File: config.mk
export PLATFORM = asap7
export DESIGN_NAME = stack_ctrl_flat
export DESIGN_NICKNAME = d
export VERILOG_FILES = /design/src/rtl/stack_ctrl_if.sv /design/src/rtl/stack_ctrl.sv /design/src/flat_wrapper.sv
export SDC_FILE = /design/constraint.sdc
export NUM_CORES = 1
export LEC_CHECK = 0
export BUFFER_PORTS_ARGS = -buffer_cell BUFx4_ASAP7_75t_R
export CELL_PAD_IN_SITES_DETAIL_PLACEMENT = 1
export CELL_PAD_IN_SITES_GLOBAL_PLACEMENT = 1
export CORE_MARGIN = 1
export CORE_UTILIZATION = 25
export CORNER = WC
export DETAILED_ROUTE_END_ITERATION = 7
export PLACE_DENSITY = 0.55
export SLEW_MARGIN = 20
export SYNTH_ARGS = -nofsm -noshare
export SYNTH_HDL_FRONTEND = slang
export SYNTH_SLANG_ARGS = --single-unit
File: constraint.sdc
# times in ps, capacitances in fF
create_clock -name clk -period 1185 [get_ports clk]
set_input_delay 355.5 -clock clk [delete_from_list [all_inputs] [get_ports clk]]
set_output_delay 355.5 -clock clk [all_outputs]
set_load 5 [all_outputs]
File: src/rtl/stack_ctrl_if.sv
// stack_ctrl_if: request handshake between decoder/interrupt unit and stack_ctrl
interface stack_ctrl_if #(parameter int DATA_W = 16);
  logic              req_valid;
  logic [2:0]        req_op;
  logic [DATA_W-1:0] req_data;
  logic              req_ready;
  modport master (output req_valid, req_op, req_data, input req_ready);
  modport slave  (input req_valid, req_op, req_data, output req_ready);
endinterface

File: src/rtl/stack_ctrl.sv
// stack_ctrl: sequences SP strobes and stack RAM accesses for push/pop/call/ret/int/reti/ldsp
module stack_ctrl #(
  parameter int         DATA_W      = 16,
  parameter logic [9:0] STACK_TOP   = 10'h3FF,
  parameter logic [9:0] STACK_LIMIT = 10'h300,
  parameter logic [9:0] INT_VEC     = 10'h004
) (
  input  logic              clk,
  input  logic              rst,
  stack_ctrl_if.slave       req,
  input  logic [9:0]        pc_in,
  input  logic [DATA_W-1:0] flags_in,
  input  logic [9:0]        sp_in,
  output logic              sp_inc,
  output logic              sp_dec,
  output logic              sp_load,
  output logic [9:0]        sp_din,
  output logic [9:0]        mem_addr,
  output logic [DATA_W-1:0] mem_wdata,
  output logic              mem_we,
  output logic              mem_re,
  input  logic [DATA_W-1:0] mem_rdata,
  output logic [DATA_W-1:0] pop_data,
  output logic [9:0]        pc_out,
  output logic              pc_load,
  output logic [DATA_W-1:0] flags_out,
  output logic              flags_load,
  output logic              done,
  output logic              fault,
  output logic              fault_sticky
);
  typedef enum logic [2:0] {IDLE, WR_A, WR_B, RD_A, RD_B, RD_C, SPLD, FLT} state_t;
  typedef enum logic [2:0] {PUSH, POP, CALL, RET, INT, RETI, LDSP, NOP} op_t;
  state_t            state;
  op_t               op;
  op_t               rop;
  logic              flt;
  logic [9:0]        pc_reg;
  logic [DATA_W-1:0] flags_reg, flags_lat, pop_reg;
  assign rop = op_t'(req.req_op);
  assign req.req_ready = state == IDLE;
  // a push writes the free word at SP, a pop reads the word just above it
  assign mem_addr = mem_we ? sp_in : sp_in + 10'd1;
  // read results are forwarded straight from the RAM in the cycle they arrive, then held
  assign pop_data  = (state == RD_B && op == POP) ? mem_rdata : pop_reg;
  assign pc_out    = ((state == RD_B && op == RET) || state == RD_C) ? mem_rdata[9:0] : pc_reg;
  assign flags_out = (state == RD_B && op == RETI) ? mem_rdata : flags_reg;
  // range check on the SP seen at accept; INT needs two free words, RETI two filled ones
  assign flt = (rop == PUSH || rop == CALL) ? sp_in < STACK_LIMIT :
               rop == INT                   ? sp_in < STACK_LIMIT + 10'd1 :
               (rop == POP || rop == RET)   ? sp_in > STACK_TOP - 10'd1 :
               rop == RETI                  ? sp_in > STACK_TOP - 10'd2 : 1'b0;
  // sequencer: strobes for each cycle are registered on the edge that enters it
  always_ff @(posedge clk or posedge rst)
    if (rst) begin
      state <= IDLE;
      op <= NOP;
      sp_inc <= 1'b0;
      sp_dec <= 1'b0;
      sp_load <= 1'b0;
      sp_din <= '0;
      mem_we <= 1'b0;
      mem_re <= 1'b0;
      mem_wdata <= '0;
      pc_load <= 1'b0;
      flags_load <= 1'b0;
      done <= 1'b0;
      fault <= 1'b0;
      fault_sticky <= 1'b0;
      pc_reg <= '0;
      flags_reg <= '0;
      flags_lat <= '0;
      pop_reg <= '0;
    end else begin
      sp_inc <= 1'b0;
      sp_dec <= 1'b0;
      sp_load <= 1'b0;
      mem_we <= 1'b0;
      mem_re <= 1'b0;
      pc_load <= 1'b0;
      flags_load <= 1'b0;
      done <= 1'b0;
      fault <= 1'b0;
      case (state)
        IDLE: if (req.req_valid) begin
          op <= rop;
          flags_lat <= flags_in;
          if (flt) begin
            state <= FLT;
            done <= 1'b1;
            fault <= 1'b1;
            fault_sticky <= 1'b1;
          end else case (rop)
            PUSH, CALL, INT: begin
              state <= WR_A;
              mem_we <= 1'b1;
              sp_dec <= 1'b1;
              mem_wdata <= rop == PUSH ? req.req_data : DATA_W'(pc_in);
              done <= rop != INT;
              pc_load <= rop == CALL;
              if (rop == CALL) pc_reg <= req.req_data[9:0];
            end
            POP, RET, RETI: begin
              state <= RD_A;
              mem_re <= 1'b1;
              sp_inc <= 1'b1;
            end
            default: begin
              state <= SPLD;
              sp_load <= rop == LDSP;
              sp_din <= req.req_data[9:0];
              done <= 1'b1;
            end
          endcase
        end
        WR_A: if (op == INT) begin
          state <= WR_B;
          mem_we <= 1'b1;
          sp_dec <= 1'b1;
          mem_wdata <= flags_lat;
          pc_load <= 1'b1;
          pc_reg <= INT_VEC;
          done <= 1'b1;
        end else state <= IDLE;
        RD_A: begin
          state <= RD_B;
          done <= op != RETI;
          pc_load <= op == RET;
          flags_load <= op == RETI;
          mem_re <= op == RETI;
          sp_inc <= op == RETI;
        end
        RD_B: begin
          state <= op == RETI ? RD_C : IDLE;
          pc_load <= op == RETI;
          done <= op == RETI;
          if (op == POP) pop_reg <= mem_rdata;
          if (op == RET) pc_reg <= mem_rdata[9:0];
          if (op == RETI) flags_reg <= mem_rdata;
        end
        RD_C: begin
          state <= IDLE;
          pc_reg <= mem_rdata[9:0];
        end
        default: state <= IDLE;
      endcase
    end
endmodule
File: src/flat_wrapper.sv
// flat-port wrapper written by rule: the top's interface ports become plain ports
module stack_ctrl_flat 
#(
  parameter int         DATA_W      = 16,
  parameter logic [9:0] STACK_TOP   = 10'h3FF,
  parameter logic [9:0] STACK_LIMIT = 10'h300,
  parameter logic [9:0] INT_VEC     = 10'h004
)
  (clk, rst, pc_in, flags_in, sp_in, sp_inc, sp_dec, sp_load, sp_din, mem_addr, mem_wdata, mem_we, mem_re, mem_rdata, pop_data, pc_out, pc_load, flags_out, flags_load, done, fault, fault_sticky, req_req_valid, req_req_op, req_req_data, req_req_ready);
  stack_ctrl_if #(.DATA_W(DATA_W)) req_i ();
  input  logic clk;
  input  logic rst;
  input  logic [9:0] pc_in;
  input  logic [DATA_W-1:0] flags_in;
  input  logic [9:0] sp_in;
  output logic sp_inc;
  output logic sp_dec;
  output logic sp_load;
  output logic [9:0] sp_din;
  output logic [9:0] mem_addr;
  output logic [DATA_W-1:0] mem_wdata;
  output logic mem_we;
  output logic mem_re;
  input  logic [DATA_W-1:0] mem_rdata;
  output logic [DATA_W-1:0] pop_data;
  output logic [9:0] pc_out;
  output logic pc_load;
  output logic [DATA_W-1:0] flags_out;
  output logic flags_load;
  output logic done;
  output logic fault;
  output logic fault_sticky;
  input wire logic [$bits(req_i.req_valid)-1:0] req_req_valid;
  input wire logic [$bits(req_i.req_op)-1:0] req_req_op;
  input wire logic [$bits(req_i.req_data)-1:0] req_req_data;
  output wire logic [$bits(req_i.req_ready)-1:0] req_req_ready;
  assign req_i.req_valid = req_req_valid;
  assign req_i.req_op = req_req_op;
  assign req_i.req_data = req_req_data;
  assign req_req_ready = req_i.req_ready;
  stack_ctrl #(.DATA_W(DATA_W), .STACK_TOP(STACK_TOP), .STACK_LIMIT(STACK_LIMIT), .INT_VEC(INT_VEC)) u_core (.clk(clk), .rst(rst), .req(req_i), .pc_in(pc_in), .flags_in(flags_in), .sp_in(sp_in), .sp_inc(sp_inc), .sp_dec(sp_dec), .sp_load(sp_load), .sp_din(sp_din), .mem_addr(mem_addr), .mem_wdata(mem_wdata), .mem_we(mem_we), .mem_re(mem_re), .mem_rdata(mem_rdata), .pop_data(pop_data), .pc_out(pc_out), .pc_load(pc_load), .flags_out(flags_out), .flags_load(flags_load), .done(done), .fault(fault), .fault_sticky(fault_sticky));
endmodule
File: asap7_excerpts/config.mk
# From asap7/config.mk (excerpt)
# The design's config.mk overrides what is set with ?=.
export DONT_USE_CELLS          = *x1p*_ASAP7* *xp*_ASAP7*
export DONT_USE_CELLS          += SDF* ICG*
export MIN_ROUTING_LAYER       ?= M2
export MIN_CLK_ROUTING_LAYER   ?= M4
export MAX_ROUTING_LAYER       ?= M7
File: asap7_excerpts/tech.lef
# From asap7/lef/asap7_tech_1x_201209.lef (excerpt)
LAYER M1
  TYPE ROUTING ;
  DIRECTION VERTICAL ;
  PITCH 0.036 ;
  WIDTH 0.018 ;
END M1
LAYER M2
  TYPE ROUTING ;
  DIRECTION HORIZONTAL ;
  WIDTH 0.018 ;
  PITCH 0.045 0.036 ;
END M2
LAYER M3
  TYPE ROUTING ;
  DIRECTION VERTICAL ;
  PITCH 0.036 ;
  WIDTH 0.018 ;
END M3
LAYER M4
  TYPE ROUTING ;
  DIRECTION HORIZONTAL ;
  PITCH 0.048 ;
  WIDTH 0.024 ;
END M4
LAYER M5
  TYPE ROUTING ;
  DIRECTION VERTICAL ;
  PITCH 0.048 ;
  WIDTH 0.024 ;
END M5
LAYER M6
  TYPE ROUTING ;
  DIRECTION HORIZONTAL ;
  PITCH 0.064 ;
  WIDTH 0.032 ;
END M6
LAYER M7
  TYPE ROUTING ;
  DIRECTION VERTICAL ;
  PITCH 0.064 ;
  WIDTH 0.032 ;
  TYPE ROUTING ;
  DIRECTION VERTICAL ;
END M7
# From asap7/lef/asap7sc7p5t_28_R_1x_220121a.lef (excerpt)
SITE asap7sc7p5t
  CLASS CORE ;
  SIZE 0.054 BY 0.270 ;
END asap7sc7p5t
File: asap7_excerpts/setRC.tcl
# From asap7/setRC.tcl (excerpt)
# Resistance in kohm and capacitance in fF, per um of wire. Final timing uses extracted values instead.
set_layer_rc -layer M2 -resistance 4.62311E-02 -capacitance 1.84542E-01
set_layer_rc -layer M3 -resistance 3.63251E-02 -capacitance 1.53955E-01
set_layer_rc -layer M4 -resistance 2.03083E-02 -capacitance 1.89434E-01
set_layer_rc -layer M5 -resistance 1.93005E-02 -capacitance 1.71593E-01
set_layer_rc -layer M6 -resistance 1.18619E-02 -capacitance 1.76146E-01
set_layer_rc -layer M7 -resistance 1.25311E-02 -capacitance 1.47030E-01
set_wire_rc -signal -resistance 3.23151E-02 -capacitance 1.73323E-01
set_wire_rc -clock -resistance 5.13971E-02 -capacitance 1.44549E-01
File: asap7_excerpts/cells.lib
/* An excerpt, not the whole library; the values are those that the flow read. Cells: for some kinds
   of gate, the type with the most instances after synthesis of run 1. It also covers part of the
   worst setup path after layout of run 1. Delay tables are given for some arcs of that path, cut to
   the rows and columns near its slews and loads. Where several tables fit an arc's edges, the
   slowest sets its delay; tables that set no delay on this path are left out. The other tables are
   samples, cut to their first index points. All files have the units and conditions of the first.
   Other cells, attributes and tables are omitted. */
/* asap7/lib/NLDM/asap7sc7p5t_INVBUF_RVT_SS_nldm_220122.lib.gz */
library (asap7sc7p5t_INVBUF_RVT_SS_nldm_211120) {
  delay_model : table_lookup;
  capacitive_load_unit (1,ff);
  leakage_power_unit : "1pW";
  time_unit : "1ps";
  voltage_unit : "1V";
  nom_temperature : 100;
  nom_voltage : 0.63;
  operating_conditions (PVT_0P63V_100C) {
    process : 1;
    temperature : 100;
    voltage : 0.63;
  }
  lu_table_template (delay_template_7x7_x1) {
    variable_1 : input_net_transition;
    variable_2 : total_output_net_capacitance;
  }
  cell (BUFx4_ASAP7_75t_R) {
    area : 0.10206;
    pin (Y) {
      direction : output;
      function : "A";
      max_capacitance : 184.32;
      timing () {
        related_pin : "A";
        timing_sense : positive_unate;
        timing_type : combinational;
        cell_rise (delay_template_7x7_x1) {
          index_1 ("5, 10, 20");
          index_2 ("2.88, 5.76");
          values ( \
            "33.5128, 39.4729", \
            "35.2431, 41.2353", \
            "38.878, 44.8562" \
          );
        }
        cell_fall (delay_template_7x7_x1) {
          index_1 ("10, 20");
          index_2 ("2.88, 5.76, 11.52");
          values ( \
            "41.3493, 46.899, 55.8737", \
            "44.8485, 50.4083, 59.4001" \
          );
        }
      }
    }
    pin (A) {
      direction : input;
      capacitance : 0.511385;
      rise_capacitance : 0.511385;
      fall_capacitance : 0.510635;
    }
  }
  cell (INVx1_ASAP7_75t_R) {
    area : 0.04374;
    leakage_power () {
      value : 707.158;
    }
    pin (Y) {
      direction : output;
      function : "!A";
      max_capacitance : 46.08;
    }
    pin (A) {
      direction : input;
      capacitance : 0.578766;
      rise_capacitance : 0.578766;
      fall_capacitance : 0.578112;
    }
  }
}
/* asap7/lib/NLDM/asap7sc7p5t_OA_RVT_SS_nldm_211120.lib.gz */
library (asap7sc7p5t_OA_RVT_SS_nldm_211120) {
  cell (OA21x2_ASAP7_75t_R) {
    area : 0.10206;
    leakage_power () {
      value : 2495.68;
    }
    pin (Y) {
      direction : output;
      function : "(A1 * B) + (A2 * B)";
      max_capacitance : 92.16;
    }
    pin (A1) {
      direction : input;
      capacitance : 0.513005;
      rise_capacitance : 0.508331;
      fall_capacitance : 0.513005;
    }
    pin (A2) {
      direction : input;
      capacitance : 0.542924;
      rise_capacitance : 0.542924;
      fall_capacitance : 0.542145;
    }
    pin (B) {
      direction : input;
      capacitance : 0.531608;
      rise_capacitance : 0.531608;
      fall_capacitance : 0.525547;
    }
  }
}
/* asap7/lib/NLDM/asap7sc7p5t_SEQ_RVT_SS_nldm_220123.lib */
library (asap7sc7p5t_SEQ_RVT_SS_nldm_220123) {
  power_lut_template (passive_power_template_7x1) {
    variable_1 : input_transition_time;
  }
  cell (DFFASRHQNx1_ASAP7_75t_R) {
    area : 0.37908;
    leakage_power () {
      value : 4004.39;
    }
    pin (QN) {
      direction : output;
      function : "IQN";
      max_capacitance : 46.08;
    }
    pin (CLK) {
      direction : input;
      capacitance : 0.433982;
      rise_capacitance : 0.433982;
      fall_capacitance : 0.433396;
      internal_power () {
        when : "(!D * !RESETN * !SETN * !QN)";
        rise_power (passive_power_template_7x1) {
          index_1 ("5, 10, 20");
          values ( \
            "0.212268, 0.210696, 0.208206" \
          );
        }
      }
    }
    pin (D) {
      direction : input;
      capacitance : 0.527811;
      rise_capacitance : 0.527811;
      fall_capacitance : 0.521693;
    }
    pin (RESETN) {
      direction : input;
      capacitance : 0.704025;
      rise_capacitance : 0.704025;
      fall_capacitance : 0.701066;
    }
    pin (SETN) {
      direction : input;
      capacitance : 1.02641;
      rise_capacitance : 1.02641;
      fall_capacitance : 1.0259;
    }
    ff (IQN,IQNN) {
      clear : "!SETN";
      clocked_on : "CLK";
      next_state : "!D";
      preset : "!RESETN";
    }
  }
}
/* asap7/lib/NLDM/asap7sc7p5t_SIMPLE_RVT_SS_nldm_211120.lib.gz */
library (asap7sc7p5t_SIMPLE_RVT_SS_nldm_211120) {
  lu_table_template (delay_template_7x7_x1) {
    variable_1 : input_net_transition;
    variable_2 : total_output_net_capacitance;
  }
  cell (AND2x2_ASAP7_75t_R) {
    area : 0.08748;
    pin (Y) {
      direction : output;
      function : "(A * B)";
      max_capacitance : 92.16;
      timing () {
        related_pin : "B";
        timing_sense : positive_unate;
        timing_type : combinational;
        cell_rise (delay_template_7x7_x1) {
          index_1 ("10, 20, 40");
          index_2 ("1.44, 2.88");
          values ( \
            "29.6422, 35.3243", \
            "32.8624, 38.5289", \
            "39.1545, 44.7979" \
          );
        }
      }
    }
    pin (A) {
      direction : input;
      capacitance : 0.447496;
      rise_capacitance : 0.447496;
      fall_capacitance : 0.437154;
    }
    pin (B) {
      direction : input;
      capacitance : 0.490388;
      rise_capacitance : 0.489888;
      fall_capacitance : 0.490388;
    }
  }
  cell (AND3x1_ASAP7_75t_R) {
    area : 0.08748;
    pin (Y) {
      direction : output;
      function : "(A * B * C)";
      max_capacitance : 46.08;
      timing () {
        related_pin : "C";
        timing_sense : positive_unate;
        timing_type : combinational;
        cell_rise (delay_template_7x7_x1) {
          index_1 ("10, 20, 40, 80");
          index_2 ("0.72, 1.44, 2.88");
          values ( \
            "35.3801, 41.2775, 51.5243", \
            "37.4584, 43.3285, 53.571", \
            "41.2338, 47.1267, 57.3482", \
            "47.3412, 53.3992, 63.8947" \
          );
        }
      }
    }
    pin (A) {
      direction : input;
      capacitance : 0.548668;
      rise_capacitance : 0.547046;
      fall_capacitance : 0.548668;
    }
    pin (B) {
      direction : input;
      capacitance : 0.511133;
      rise_capacitance : 0.511133;
      fall_capacitance : 0.501984;
    }
    pin (C) {
      direction : input;
      capacitance : 0.510343;
      rise_capacitance : 0.510343;
      fall_capacitance : 0.499426;
    }
  }
  cell (AND5x1_ASAP7_75t_R) {
    area : 0.11664;
    pin (Y) {
      direction : output;
      function : "(A * B * C * D * E)";
      max_capacitance : 368.64;
      timing () {
        related_pin : "C";
        timing_sense : positive_unate;
        timing_type : combinational;
        cell_rise (delay_template_7x7_x1) {
          index_1 ("20, 40");
          index_2 ("5.76, 11.52, 23.04");
          values ( \
            "92.8636, 130.635, 204.557", \
            "96.7842, 134.551, 208.469" \
          );
        }
      }
    }
    pin (A) {
      direction : input;
      capacitance : 0.481024;
      rise_capacitance : 0.479277;
      fall_capacitance : 0.481024;
    }
    pin (B) {
      direction : input;
      capacitance : 0.433086;
      rise_capacitance : 0.433086;
      fall_capacitance : 0.423627;
    }
    pin (C) {
      direction : input;
      capacitance : 0.431762;
      rise_capacitance : 0.431762;
      fall_capacitance : 0.420615;
    }
    pin (D) {
      direction : input;
      capacitance : 0.431474;
      rise_capacitance : 0.431474;
      fall_capacitance : 0.420947;
    }
    pin (E) {
      direction : input;
      capacitance : 0.469494;
      rise_capacitance : 0.469494;
      fall_capacitance : 0.456673;
    }
  }
  cell (NAND2x1_ASAP7_75t_R) {
    area : 0.08748;
    leakage_power () {
      value : 1019.9;
    }
    pin (Y) {
      direction : output;
      function : "(!A) + (!B)";
      max_capacitance : 46.08;
    }
    pin (A) {
      direction : input;
      capacitance : 0.924899;
      rise_capacitance : 0.924899;
      fall_capacitance : 0.89242;
    }
    pin (B) {
      direction : input;
      capacitance : 0.924444;
      rise_capacitance : 0.924352;
      fall_capacitance : 0.924444;
    }
  }
  cell (XOR2x2_ASAP7_75t_R) {
    area : 0.16038;
    pin (Y) {
      direction : output;
      function : "(A * !B) + (!A * B)";
      max_capacitance : 92.16;
      timing () {
        related_pin : "B";
        timing_sense : negative_unate;
        timing_type : combinational;
        when : "A";
        cell_fall (delay_template_7x7_x1) {
          index_1 ("10, 20");
          index_2 ("1.44, 2.88, 5.76");
          values ( \
            "40.7506, 45.2724, 53.0292", \
            "43.2562, 47.7853, 55.5513" \
          );
        }
      }
    }
    pin (A) {
      direction : input;
      capacitance : 0.847255;
      rise_capacitance : 0.783507;
      fall_capacitance : 0.847255;
    }
    pin (B) {
      direction : input;
      capacitance : 0.901156;
      rise_capacitance : 0.901156;
      fall_capacitance : 0.893152;
    }
  }
}
* The excerpt's cells in the synthesized netlist of run 1
** Cells by type
- DFFASRHQNx1 :: number 98, area 37.150 um^2
- NAND2x1 :: number 80, area 6.998 um^2
- OA21x2 :: number 63, area 6.430 um^2
- INVx1 :: number 62, area 2.712 um^2
- AND2x2 :: number 20, area 1.750 um^2
- AND3x1 :: number 17, area 1.487 um^2
- XOR2x2 :: number 6, area 0.962 um^2
- AND5x1 :: number 3, area 0.350 um^2
- other types (25) :: number 189, area 19.056 um^2
- all cells :: number 538, area 76.895 um^2

* Worst setup path after layout of run 1, arc by arc
Loads are pin plus wire capacitance. Wire resistance can move a delay away from a plain table lookup.
** Launch
- Path kind :: input port to output port
- Input arrival :: 355.5 ps
** Arc by arc
- BUFx4 :: timing arc A -> Y, transitions rise -> rise, input wire delay 0.0 ps, input transition 0.1 ps, load 4.90 fF, cell delay 35.7 ps
- AND5x1 :: timing arc C -> Y, transitions rise -> rise, input wire delay 0.8 ps, input transition 28.5 ps, load 1.79 fF, cell delay 68.5 ps
- AND3x1 :: timing arc C -> Y, transitions rise -> rise, input wire delay 0.1 ps, input transition 39.4 ps, load 2.55 fF, cell delay 54.8 ps
- AND3x1 :: timing arc C -> Y, transitions rise -> rise, input wire delay 0.1 ps, input transition 47.0 ps, load 1.57 fF, cell delay 49.1 ps
- AND2x2 :: timing arc B -> Y, transitions rise -> rise, input wire delay 0.1 ps, input transition 32.1 ps, load 1.07 fF, cell delay 35.2 ps
- XOR2x2 :: timing arc B -> Y, transitions rise -> fall, input wire delay 0.1 ps, input transition 16.0 ps, load 0.57 fF, cell delay 39.5 ps
- BUFx4 :: timing arc A -> Y, transitions fall -> fall, input wire delay 0.0 ps, input transition 14.3 ps, load 5.13 fF, cell delay 47.0 ps
** End of the path
- Arrival :: 687.1 ps
- Data required time :: 829.5 ps
- Setup slack :: 142.4 ps

==> results of run 1 <==
-- critical path: stages --
cell and delay (ps):
BUFx4 36, AND5x1 68, AND3x1 55, AND3x1 49, AND2x2 35, XOR2x2 40
BUFx4 47
-- metrics by stage --
step / instances / area, µm² / util / hold slack (ps) / power (mW)
2_1_floorplan: 635 / 81.1 / - / 83.8 / 0.344
3_3_place_gp: 898 / 99.3 / 0.328 / 86.4 / 0.418
3_5_place_dp: 898 / 99.3 / 0.328 / 87.1 / 0.421
4_1_cts: 914 / 101 / 0.335 / 86.5 / 0.470
5_1_grt: 916 / 102 / 0.336 / 90.3 / 0.483
6_report: 916 / 102 / 0.336 / 86.2 / 0.466
-- routing by layer --
metal  GRT usage  up-vias  part of all wire
M1             -     2186                 -
M4        0.0225       77             0.070
M2         0.160     3315              0.44
M5        0.0184        0             0.036
M3         0.121      284              0.45
M7             0        -                 0
M6             0        0                 0
-- worst paths after layout --
check                                 start                   end  slack (ps)
max                                sp_in[2]           mem_addr[9]         142
min                        u_core.pc_reg[2]      u_core.pc_reg[2]          86
max reg2reg                 u_core.state[1]  u_core.mem_wdata[10]         594
min reg2reg                u_core.pc_reg[2]      u_core.pc_reg[2]          86
max in group asynchronous               rst  u_core.mem_wdata[15]         667
min in group asynchronous               rst     u_core.pop_reg[6]         306
-- where the power goes --
group | total [mW] | internal, mW | switching, mW | leakage, nW
clock network | 0.0489 | 0.0236 | 0.0253 | 36.1
registers | 0.146 | 0.126 | 0.0203 | 234
logic | 0.270 | 0.125 | 0.145 | 739
total | 0.466 | 0.274 | 0.190 | 1010
-- cell type report --
cell class / count / area (µm²) / area share
multi-input combinational: 342 / 34.3 / 0.337
inverter: 63 / 2.81 / 0.0277
tap: 128 / 3.73 / 0.0368
sequential: 98 / 37.1 / 0.366
clock buffer: 14 / 1.85 / 0.0182
tie: 98 / 4.29 / 0.0422
clock inverter: 2 / 0.175 / 0.00172
timing repair buffer: 171 / 17.3 / 0.170
-- cell families after synthesis --
kind of cell	share of synthesized area
flops	0.483
compound gates	0.214
other cells	0.000569
simple gates	0.210
buf+inv	0.0707
xor+xnor	0.0209
-- cell usage in the layout, fill, tap and decap left out, types with 17 or more instances in the layout --
cell | netlist | layout
AND2x2 | 20 | 20
AND3x1 | 17 | 17
AO21x1 | 42 | 42
BUFx4 | 0 | 171
DFFASRHQNx1 | 98 | 98
INVx1 | 62 | 61
NAND2x1 | 80 | 80
NOR2x1 | 18 | 18
OA21x2 | 63 | 63
TIEHIx1 | 1 | 98
==> results.py, run 1 <==
metrics = {
    "min_path": {
        "min_path_cells": 1,
        "hp-class": "register to register",
    },
    "cts": {
        "cts_hold_buf": 0,
        "cts_max_level": 3,
        "cts.path.max_buffers": 2,
        "clock-sinks": 98,
        "cts.clk_slew.worst_paths_ps": 43,
        "postCtsSetupBuffers": 0,
        "clockRootBuffer": "BUFx4",
        "cts_tree": "built",
        "ctsResizeCount": 0,
        "insertion_delay_ps": 96,
        "cts_made_buffers": 9,
    },
    "critical_path": {
        "cp-start-kind": "input port",
        "crit_fanout": 6,
        "crit_arrival_ps": 687,
        "cp.required_ps": 830,
        "ff2ff_path_depth": 6,
        "setup.worst_path.end_class": "primary output",
        "path_class": "input port to primary output",
    },
    "sta": {
        "fin_ws_ps": 142,
        "hold_viol_final": 0,
        "period_share": 0.880,
        "setup_viol_count_final": 0,
        "slew_viol_final": 0,
        "fmax_mhz": 959,
        "slew_headroom": 0.331,
        "period_minus_slack_ps": 1043,
        "finClkSkew_ps": 6.56,
        "worst_pin_slew_ps": 214,
        "setup_tns_ps": 0,
        "grt_setup_unrepaired": "false",
    },
    "global_routing": {
        "grt-ovfl-total": 0,
        "grt_pass1_vias": 5730,
        "grtUsageTotal": 0.0657,
        "grt_pass1_wl_mm": 3.19,
        "grt_max_degree": 57,
    },
    "drt": {
        "drtPass1Iterations": 3,
        "m4_length_um": 145,
        "route.m3.wl_um": 927,
        "viasPerCell": 6.40,
        "finalWirelength_mm": 2.07,
        "wl_per_cell_um": 2.25,
        "wl_m2_um": 916,
        "vias": 5862,
        "drc": 0,
        "drt-initial-drc-count": 137,
        "ant_nets": 0,
    },
    "floorplanning": {
        "dieWidth_um": 19.5,
        "core_region_area_um2": 302,
        "die_area_um2": 382,
        "die_y_um": 19.5,
        "io_pins": 163,
        "start_util": 0.254,
        "rows": 64,
    },
    "yosys": {
        "netlist_instances": 538,
        "yosys_register_bits": 98,
        "yosys-top-cells-count": "DFFASRHQNx1 (98), NAND2x1 (80), OA21x2 (63)",
        "synth_cell_types": 33,
        "seq_area_frac_synth": 0.483,
        "async_flop_share": 1.00,
        "netlist_area_um2": 76.9,
        "synth_area_per_cell_um2": 0.143,
        "synth.top_cell.area_share": 0.483,
        "yosysMostFrequentCell": "DFFASRHQNx1",
        "ys.flop_type": "DFFASRHQNx1",
        "yosysWarnings": 1,
        "yosysTopAreaCell": "DFFASRHQNx1",
        "netlist_top_cells_area": "DFFASRHQNx1 (48%), NAND2x1 (9.1%), OA21x2 (8.4%)",
    },
    "layout": {
        "n_fill_cell": 1721,
        "layout.nets": 857,
        "layout-drive-gt1-share": 0.400,
        "insertedDiodeCount": 0,
        "area_growth_pct": 32.1,
    },
    "flow_run": {
        "maxCapViolations": 0,
    },
    "status": {
        "status": "completed",
    },
    "placed_design": {
        "hpwl_mm": 1.61,
        "gp_congestion": 0.531,
        "post-place-ws_ps": 140,
        "io_buffers": 162,
    },
    "pwr": {
        "p_leak_nw": 1010,
        "power.density_mw_per_mm2": 4580,
        "peakVddDrop_v": 0.000864,
    },
}
Power figures use the tool's default switching activity.
==> run 2, diff against run 1 <==
- CORE_ASPECT_RATIO: unset -> 1.1
==> run 2 against run 1 <==
Against the previous run:
- power decreased by 1.4%
- non-clock buffer count did not move
- critical path depth is the same
- combinational power is essentially flat
- critical path type unchanged
==> results.py, run 2 (same netlist as run 1, synthesis figures left out) <==
metrics = {
    "pwr": {
        "switchingPower_mw": 0.190,
        "switching_share": 0.414,
        "p_seq_frac": 0.318,
        "p_comb_frac": 0.586,
        "clockPowerShare": 0.096,
        "p_leak_nw": 1010,
        "peakVddDrop_v": 0.00192,
        "p_int_mw": 0.268,
        "power.density_mw_per_mm2": 4520,
    },
    "min_path": {
        "min_path_cells": 1,
        "min-delay-start": "u_core.pc_reg[3]",
        "hp-class": "register to register",
        "min_to": "u_core.pc_reg[3]",
    },
    "critical_path": {
        "r2r_start": "u_core.state[1]",
        "ff2ff_path_depth": 6,
        "path_class": "input port to primary output",
        "slowest_stage": "AND5x1",
        "cp.required_ps": 830,
        "crit_fanout": 5,
        "cp-start-kind": "input port",
        "cp_slowest_stage_delay_ps": 70,
        "rrSetupSlack_ps": 591,
        "critPathBufInv": 2,
        "cpLargestDelayFamily": "simple AND/OR/NAND/NOR gates",
        "setup.worst_path.end_class": "primary output",
        "crit_arrival_ps": 688,
        "path_cells": "BUFx4 -> AND5x1 -> AND3x1 -> AND3x1 -> AND2x2 -> XOR2x2 -> BUFx4",
        "r2r-end": "u_core.pc_reg[6]",
    },
    "global_routing": {
        "grt_pass1_vias": 5755,
        "grt_pass1_wl_mm": 3.13,
        "grt_max_degree": 53,
        "grtUsageTotal": 0.0649,
        "grt-ovfl-total": 0,
    },
    "drt": {
        "drt-initial-drc-count": 91,
        "wl_per_cell_um": 2.21,
        "vias": 5888,
        "viasPerCell": 6.39,
        "drtPass1Iterations": 3,
        "drc": 0,
        "finalWirelength_mm": 2.04,
        "ant_nets": 0,
    },
    "floorplanning": {
        "io_pins": 163,
        "die_y_um": 20.4,
        "die_area_um2": 382,
        "core_region_area_um2": 302,
        "dieWidth_um": 18.7,
        "start_util": 0.255,
        "rows": 67,
    },
    "placed_design": {
        "gp_congestion": 0.530,
        "hpwl_mm": 1.57,
        "placedCellCount": 904,
        "post-place-ws_ps": 142,
        "io_buffers": 162,
    },
    "flow_run": {
        "maxCapViolations": 0,
    },
    "sta": {
        "period_share": 0.880,
        "period_minus_slack_ps": 1043,
        "finClkSkew_ps": 6.50,
        "grt_setup_unrepaired": "false",
        "setup_viol_count_final": 0,
        "worst_pin_slew_ps": 221,
        "hold_viol_final": 0,
        "fmax_mhz": 958,
        "hold_ws_ps": 85.2,
        "slew_headroom": 0.308,
        "fin_ws_ps": 142,
        "slew_viol_final": 0,
        "setup_tns_ps": 0,
    },
    "layout": {
        "area_growth_pct": 32.1,
        "layout.nets": 857,
        "final_util": 0.336,
        "layout-drive-gt1-share": 0.400,
        "insertedDiodeCount": 0,
        "mostFrequentLayoutCells": "BUFx4 (171), DFFASRHQNx1 (98), TIEHIx1 (98), NAND2x1 (80), OA21x2 (63)",
        "final_common_cell": "BUFx4",
        "instances_no_fill": 922,
    },
    "cts": {
        "cts_max_level": 3,
        "clock-sinks": 98,
        "ctsResizeCount": 0,
        "insertion_delay_ps": 98,
        "postCtsSetupBuffers": 0,
        "cts.clk_slew.worst_paths_ps": 43,
        "clockRootBuffer": "BUFx4",
        "cts_made_buffers": 9,
        "cts_hold_buf": 0,
        "cts.path.max_buffers": 2,
        "cts_tree": "built",
    },
    "status": {
        "status": "completed",
    },
}
## run 2: changes by cell type in the layout (fill, tap and decap cells not counted), sizes merged
cell / delta
INV: +3
BUF: -3
## run 2: through the flow
step | total power [mW] | cell area (µm²)
after CTS | 0.464 | 101
final | 0.459 | 102
after global placement | 0.418 | 99.5
after floorplan | 0.344 | 81.1
after detailed placement | 0.420 | 99.5
after global routing | 0.479 | 102
## run 2: worst register-to-register path: cells and delay by family (launching register included)
family | cells | stage delay (ps)
DFF | 1 | 150
and+or+nand+nor | 2 | 162
buffers and inverters | 1 | 88
AOI/OAI and AO/OA | 3 | 161
## run 2: area by class of cell
type,instances,area (µm²)
sequential,98,37.1
inverter,63,2.81
clock inverter,5,0.452
clock buffer,11,1.27
timing repair buffer,171,17.4
tap,134,3.91
tie,98,4.29
multi-input combinational,342,34.3
fill,1741,200
## run 2: layer usage
metal	GRT usage	up-vias	wire, µm
M2	0.155	3305	862
M5	0.0220	0	92
M4	0.0213	86	165
M7	0	-	0
M3	0.121	311	920
M6	0	0	0
M1	-	2186	-
## run 2: how the worst max path moves through the flow
stage	start	endpoint	cells after the start
CTS	sp_in[4]	mem_addr[9]	7
detailed placement	sp_in[4]	mem_addr[9]	7
global placement	sp_in[4]	mem_addr[9]	7
finish	sp_in[4]	mem_addr[9]	7
floorplan	sp_in[4]	mem_addr[9]	5
global route	sp_in[4]	mem_addr[9]	7
## run 2: power by group through the flow
stage          logic [mW]  clock network, mW  registers, mW
2_1_floorplan       0.198                  0          0.146
3_3_place_gp        0.270                  0          0.149
3_5_place_dp        0.271                  0          0.149
4_1_cts             0.272             0.0454          0.146
5_1_grt             0.283             0.0478          0.148
6_report            0.269             0.0440          0.146
==> run 3, diff against run 2 <==
- GPL_TIMING_DRIVEN: unset -> 0
==> run 3 against run 2 <==
Against the previous run:
- hold slack better by 1.1 ps
- clock skew up 0.52 ps
- setup slack worse by 1.7 ps
- global-route usage up 0.28 points
- final cell count up 2.6%
- design area up 2.7%
- critical path depth unchanged
- fmax down 0.17%
- largest cell class unchanged
- largest power group unchanged
- highest routed layer unchanged
==> results.py, run 3 (same netlist as run 1, synthesis figures left out) <==
metrics = {
    "placed_design": {
        "hpwl_mm": 1.75,
        "io_buffers": 158,
        "gp_congestion": 0.536,
        "dpl-instance-area_um2": 102,
    },
    "critical_path": {
        "ff2ff_path_depth": 7,
        "slowest_stage": "AND5x1",
        "startpoint": "sp_in[2]",
        "r2r_start": "u_core.state[2]",
        "path_class": "input port to primary output",
        "cp_slowest_stage_delay_ps": 69,
        "cpLargestDelayFamily": "simple AND/OR/NAND/NOR gates",
        "cp_num_cells": 7,
        "rrSetupSlack_ps": 701,
        "crit_fanout": 6,
        "setup.worst_path.end_class": "primary output",
        "path_cells": "BUFx4 -> AND5x1 -> AND3x1 -> AND3x1 -> AND2x2 -> XOR2x2 -> BUFx4",
        "r2r-end": "u_core.pc_reg[5]",
        "cp-start-kind": "input port",
        "cp.required_ps": 830,
        "critical_path.endpoint": "mem_addr[9]",
        "crit_arrival_ps": 690,
        "critPathBufInv": 2,
    },
    "cts": {
        "cts_made_buffers": 9,
        "cts.path.max_buffers": 2,
        "cts_tree": "built",
        "postCtsSetupBuffers": 0,
        "cts_max_level": 3,
        "ctsResizeCount": 0,
        "clock-sinks": 98,
        "clockRootBuffer": "BUFx4",
        "insertion_delay_ps": 97,
        "cts.clk_slew.worst_paths_ps": 43,
        "cts_hold_buf": 0,
    },
    "drt": {
        "drc": 0,
        "route.m3.wl_mm": 1.01,
        "wl_m2_um": 877,
        "ant_nets": 0,
        "drt-initial-drc-count": 85,
        "vias": 5946,
        "drtPass1Iterations": 4,
        "m4_length_um": 173,
        "finalWirelength_mm": 2.14,
        "wl_per_cell_um": 2.26,
        "viasPerCell": 6.29,
    },
    "sta": {
        "hold_viol_final": 0,
        "period_minus_slack_ps": 1045,
        "period_share": 0.882,
        "slew_headroom": 0.508,
        "fmax_mhz": 957,
        "grt_setup_unrepaired": "false",
        "worst_pin_slew_ps": 157,
        "slew_viol_final": 0,
        "finClkSkew_ps": 7.02,
        "setup_viol_count_final": 0,
        "setup_tns_ps": 0,
    },
    "flow_run": {
        "maxCapViolations": 0,
    },
    "pwr": {
        "finalPower_mw": 0.469,
        "power.density_mw_per_mm2": 4500,
        "p_leak_nw": 1060,
        "peakVddDrop_v": 0.00170,
    },
    "layout": {
        "n_fill_cell": 1796,
        "final_util": 0.345,
        "final_design_area_no_fill_um2": 104,
        "final_common_cell": "BUFx4",
        "layout-drive-gt1-share": 0.417,
        "mostFrequentLayoutCells": "BUFx4 (167), DFFASRHQNx1 (98), TIEHIx1 (98), NAND2x1 (80), OA21x2 (63)",
        "layout.nets": 881,
        "area_growth_pct": 35.6,
        "insertedDiodeCount": 0,
    },
    "global_routing": {
        "grtUsageTotal": 0.0678,
        "grt_pass1_wl_mm": 3.26,
        "grt_max_degree": 30,
        "grt-ovfl-total": 0,
        "grt_pass1_vias": 5926,
    },
    "min_path": {
        "hp-class": "register to register",
        "min-delay-start": "u_core.pc_reg[3]",
    },
    "floorplanning": {
        "start_util": 0.255,
        "dieWidth_um": 18.7,
        "die_area_um2": 382,
        "die_y_um": 20.4,
        "core_region_area_um2": 302,
        "rows": 67,
        "io_pins": 163,
    },
    "status": {
        "status": "completed",
    },
}
==> run 3: worst register-to-register path: stages, from the launching register on <==
cell,delay (ps)
DFFASRHQNx1,127
AND3x1,42
BUFx2,51
OA31x2,62
AO221x1,51
AO211x2,37
BUFx3,47
AOI22x1,34
==> run 3: how the worst min path moves through the flow <==
stage / to / slack, ps / depth (start not counted)
CTS: u_core.pc_reg[3] / 86 / 1
detailed placement: u_core.pc_reg[3] / 87 / 1
finish: u_core.pc_reg[3] / 86 / 1
global placement: u_core.pc_reg[6] / 86 / 1
global route: u_core.pc_reg[3] / 89 / 1
floorplan: u_core.pc_reg[2] / 84 / 1
==> run 3: layout make-up <==
type / instances / area, µm² / share of cell area
clock inverters: 4 / 0.569 / 0.00545
tie cells: 98 / 4.29 / 0.0411
flip-flops and latches: 98 / 37.1 / 0.356
plain buffers: 34 / 2.67 / 0.0256
inverters: 63 / 2.81 / 0.0270
repair buffers: 161 / 17.1 / 0.164
well taps: 134 / 3.91 / 0.0375
clock buffers: 12 / 1.50 / 0.0144
multi-input cells: 342 / 34.3 / 0.329
==> run 3: power by group <==
| group | internal (mW) | switching (mW) |
|---|---|---|
| Combinational | 0.129 | 0.146 |
| Sequential | 0.126 | 0.0197 |
| Clock | 0.0200 | 0.0267 |
==> run 3: layer usage <==
metal / global-route usage / part of all wire / vias to the layer above
M7: 0 / 0 / -
M6: 0 / 0 / 0
M2: 0.154 / 0.41 / 3339
M1: - / - / 2234
M4: 0.0268 / 0.081 / 80
M3: 0.133 / 0.47 / 293
M5: 0.0180 / 0.038 / 0
==> run 3: metrics by stage <==
stage	hold WS (ps)	worst slack, ps	cells
3_5_place_dp	87.0	139	930
5_1_grt	89.3	134	946
2_1_floorplan	83.8	225	635
3_3_place_gp	86.1	-3.94	927
6_report	86.3	140	946
4_1_cts	86.4	139	946
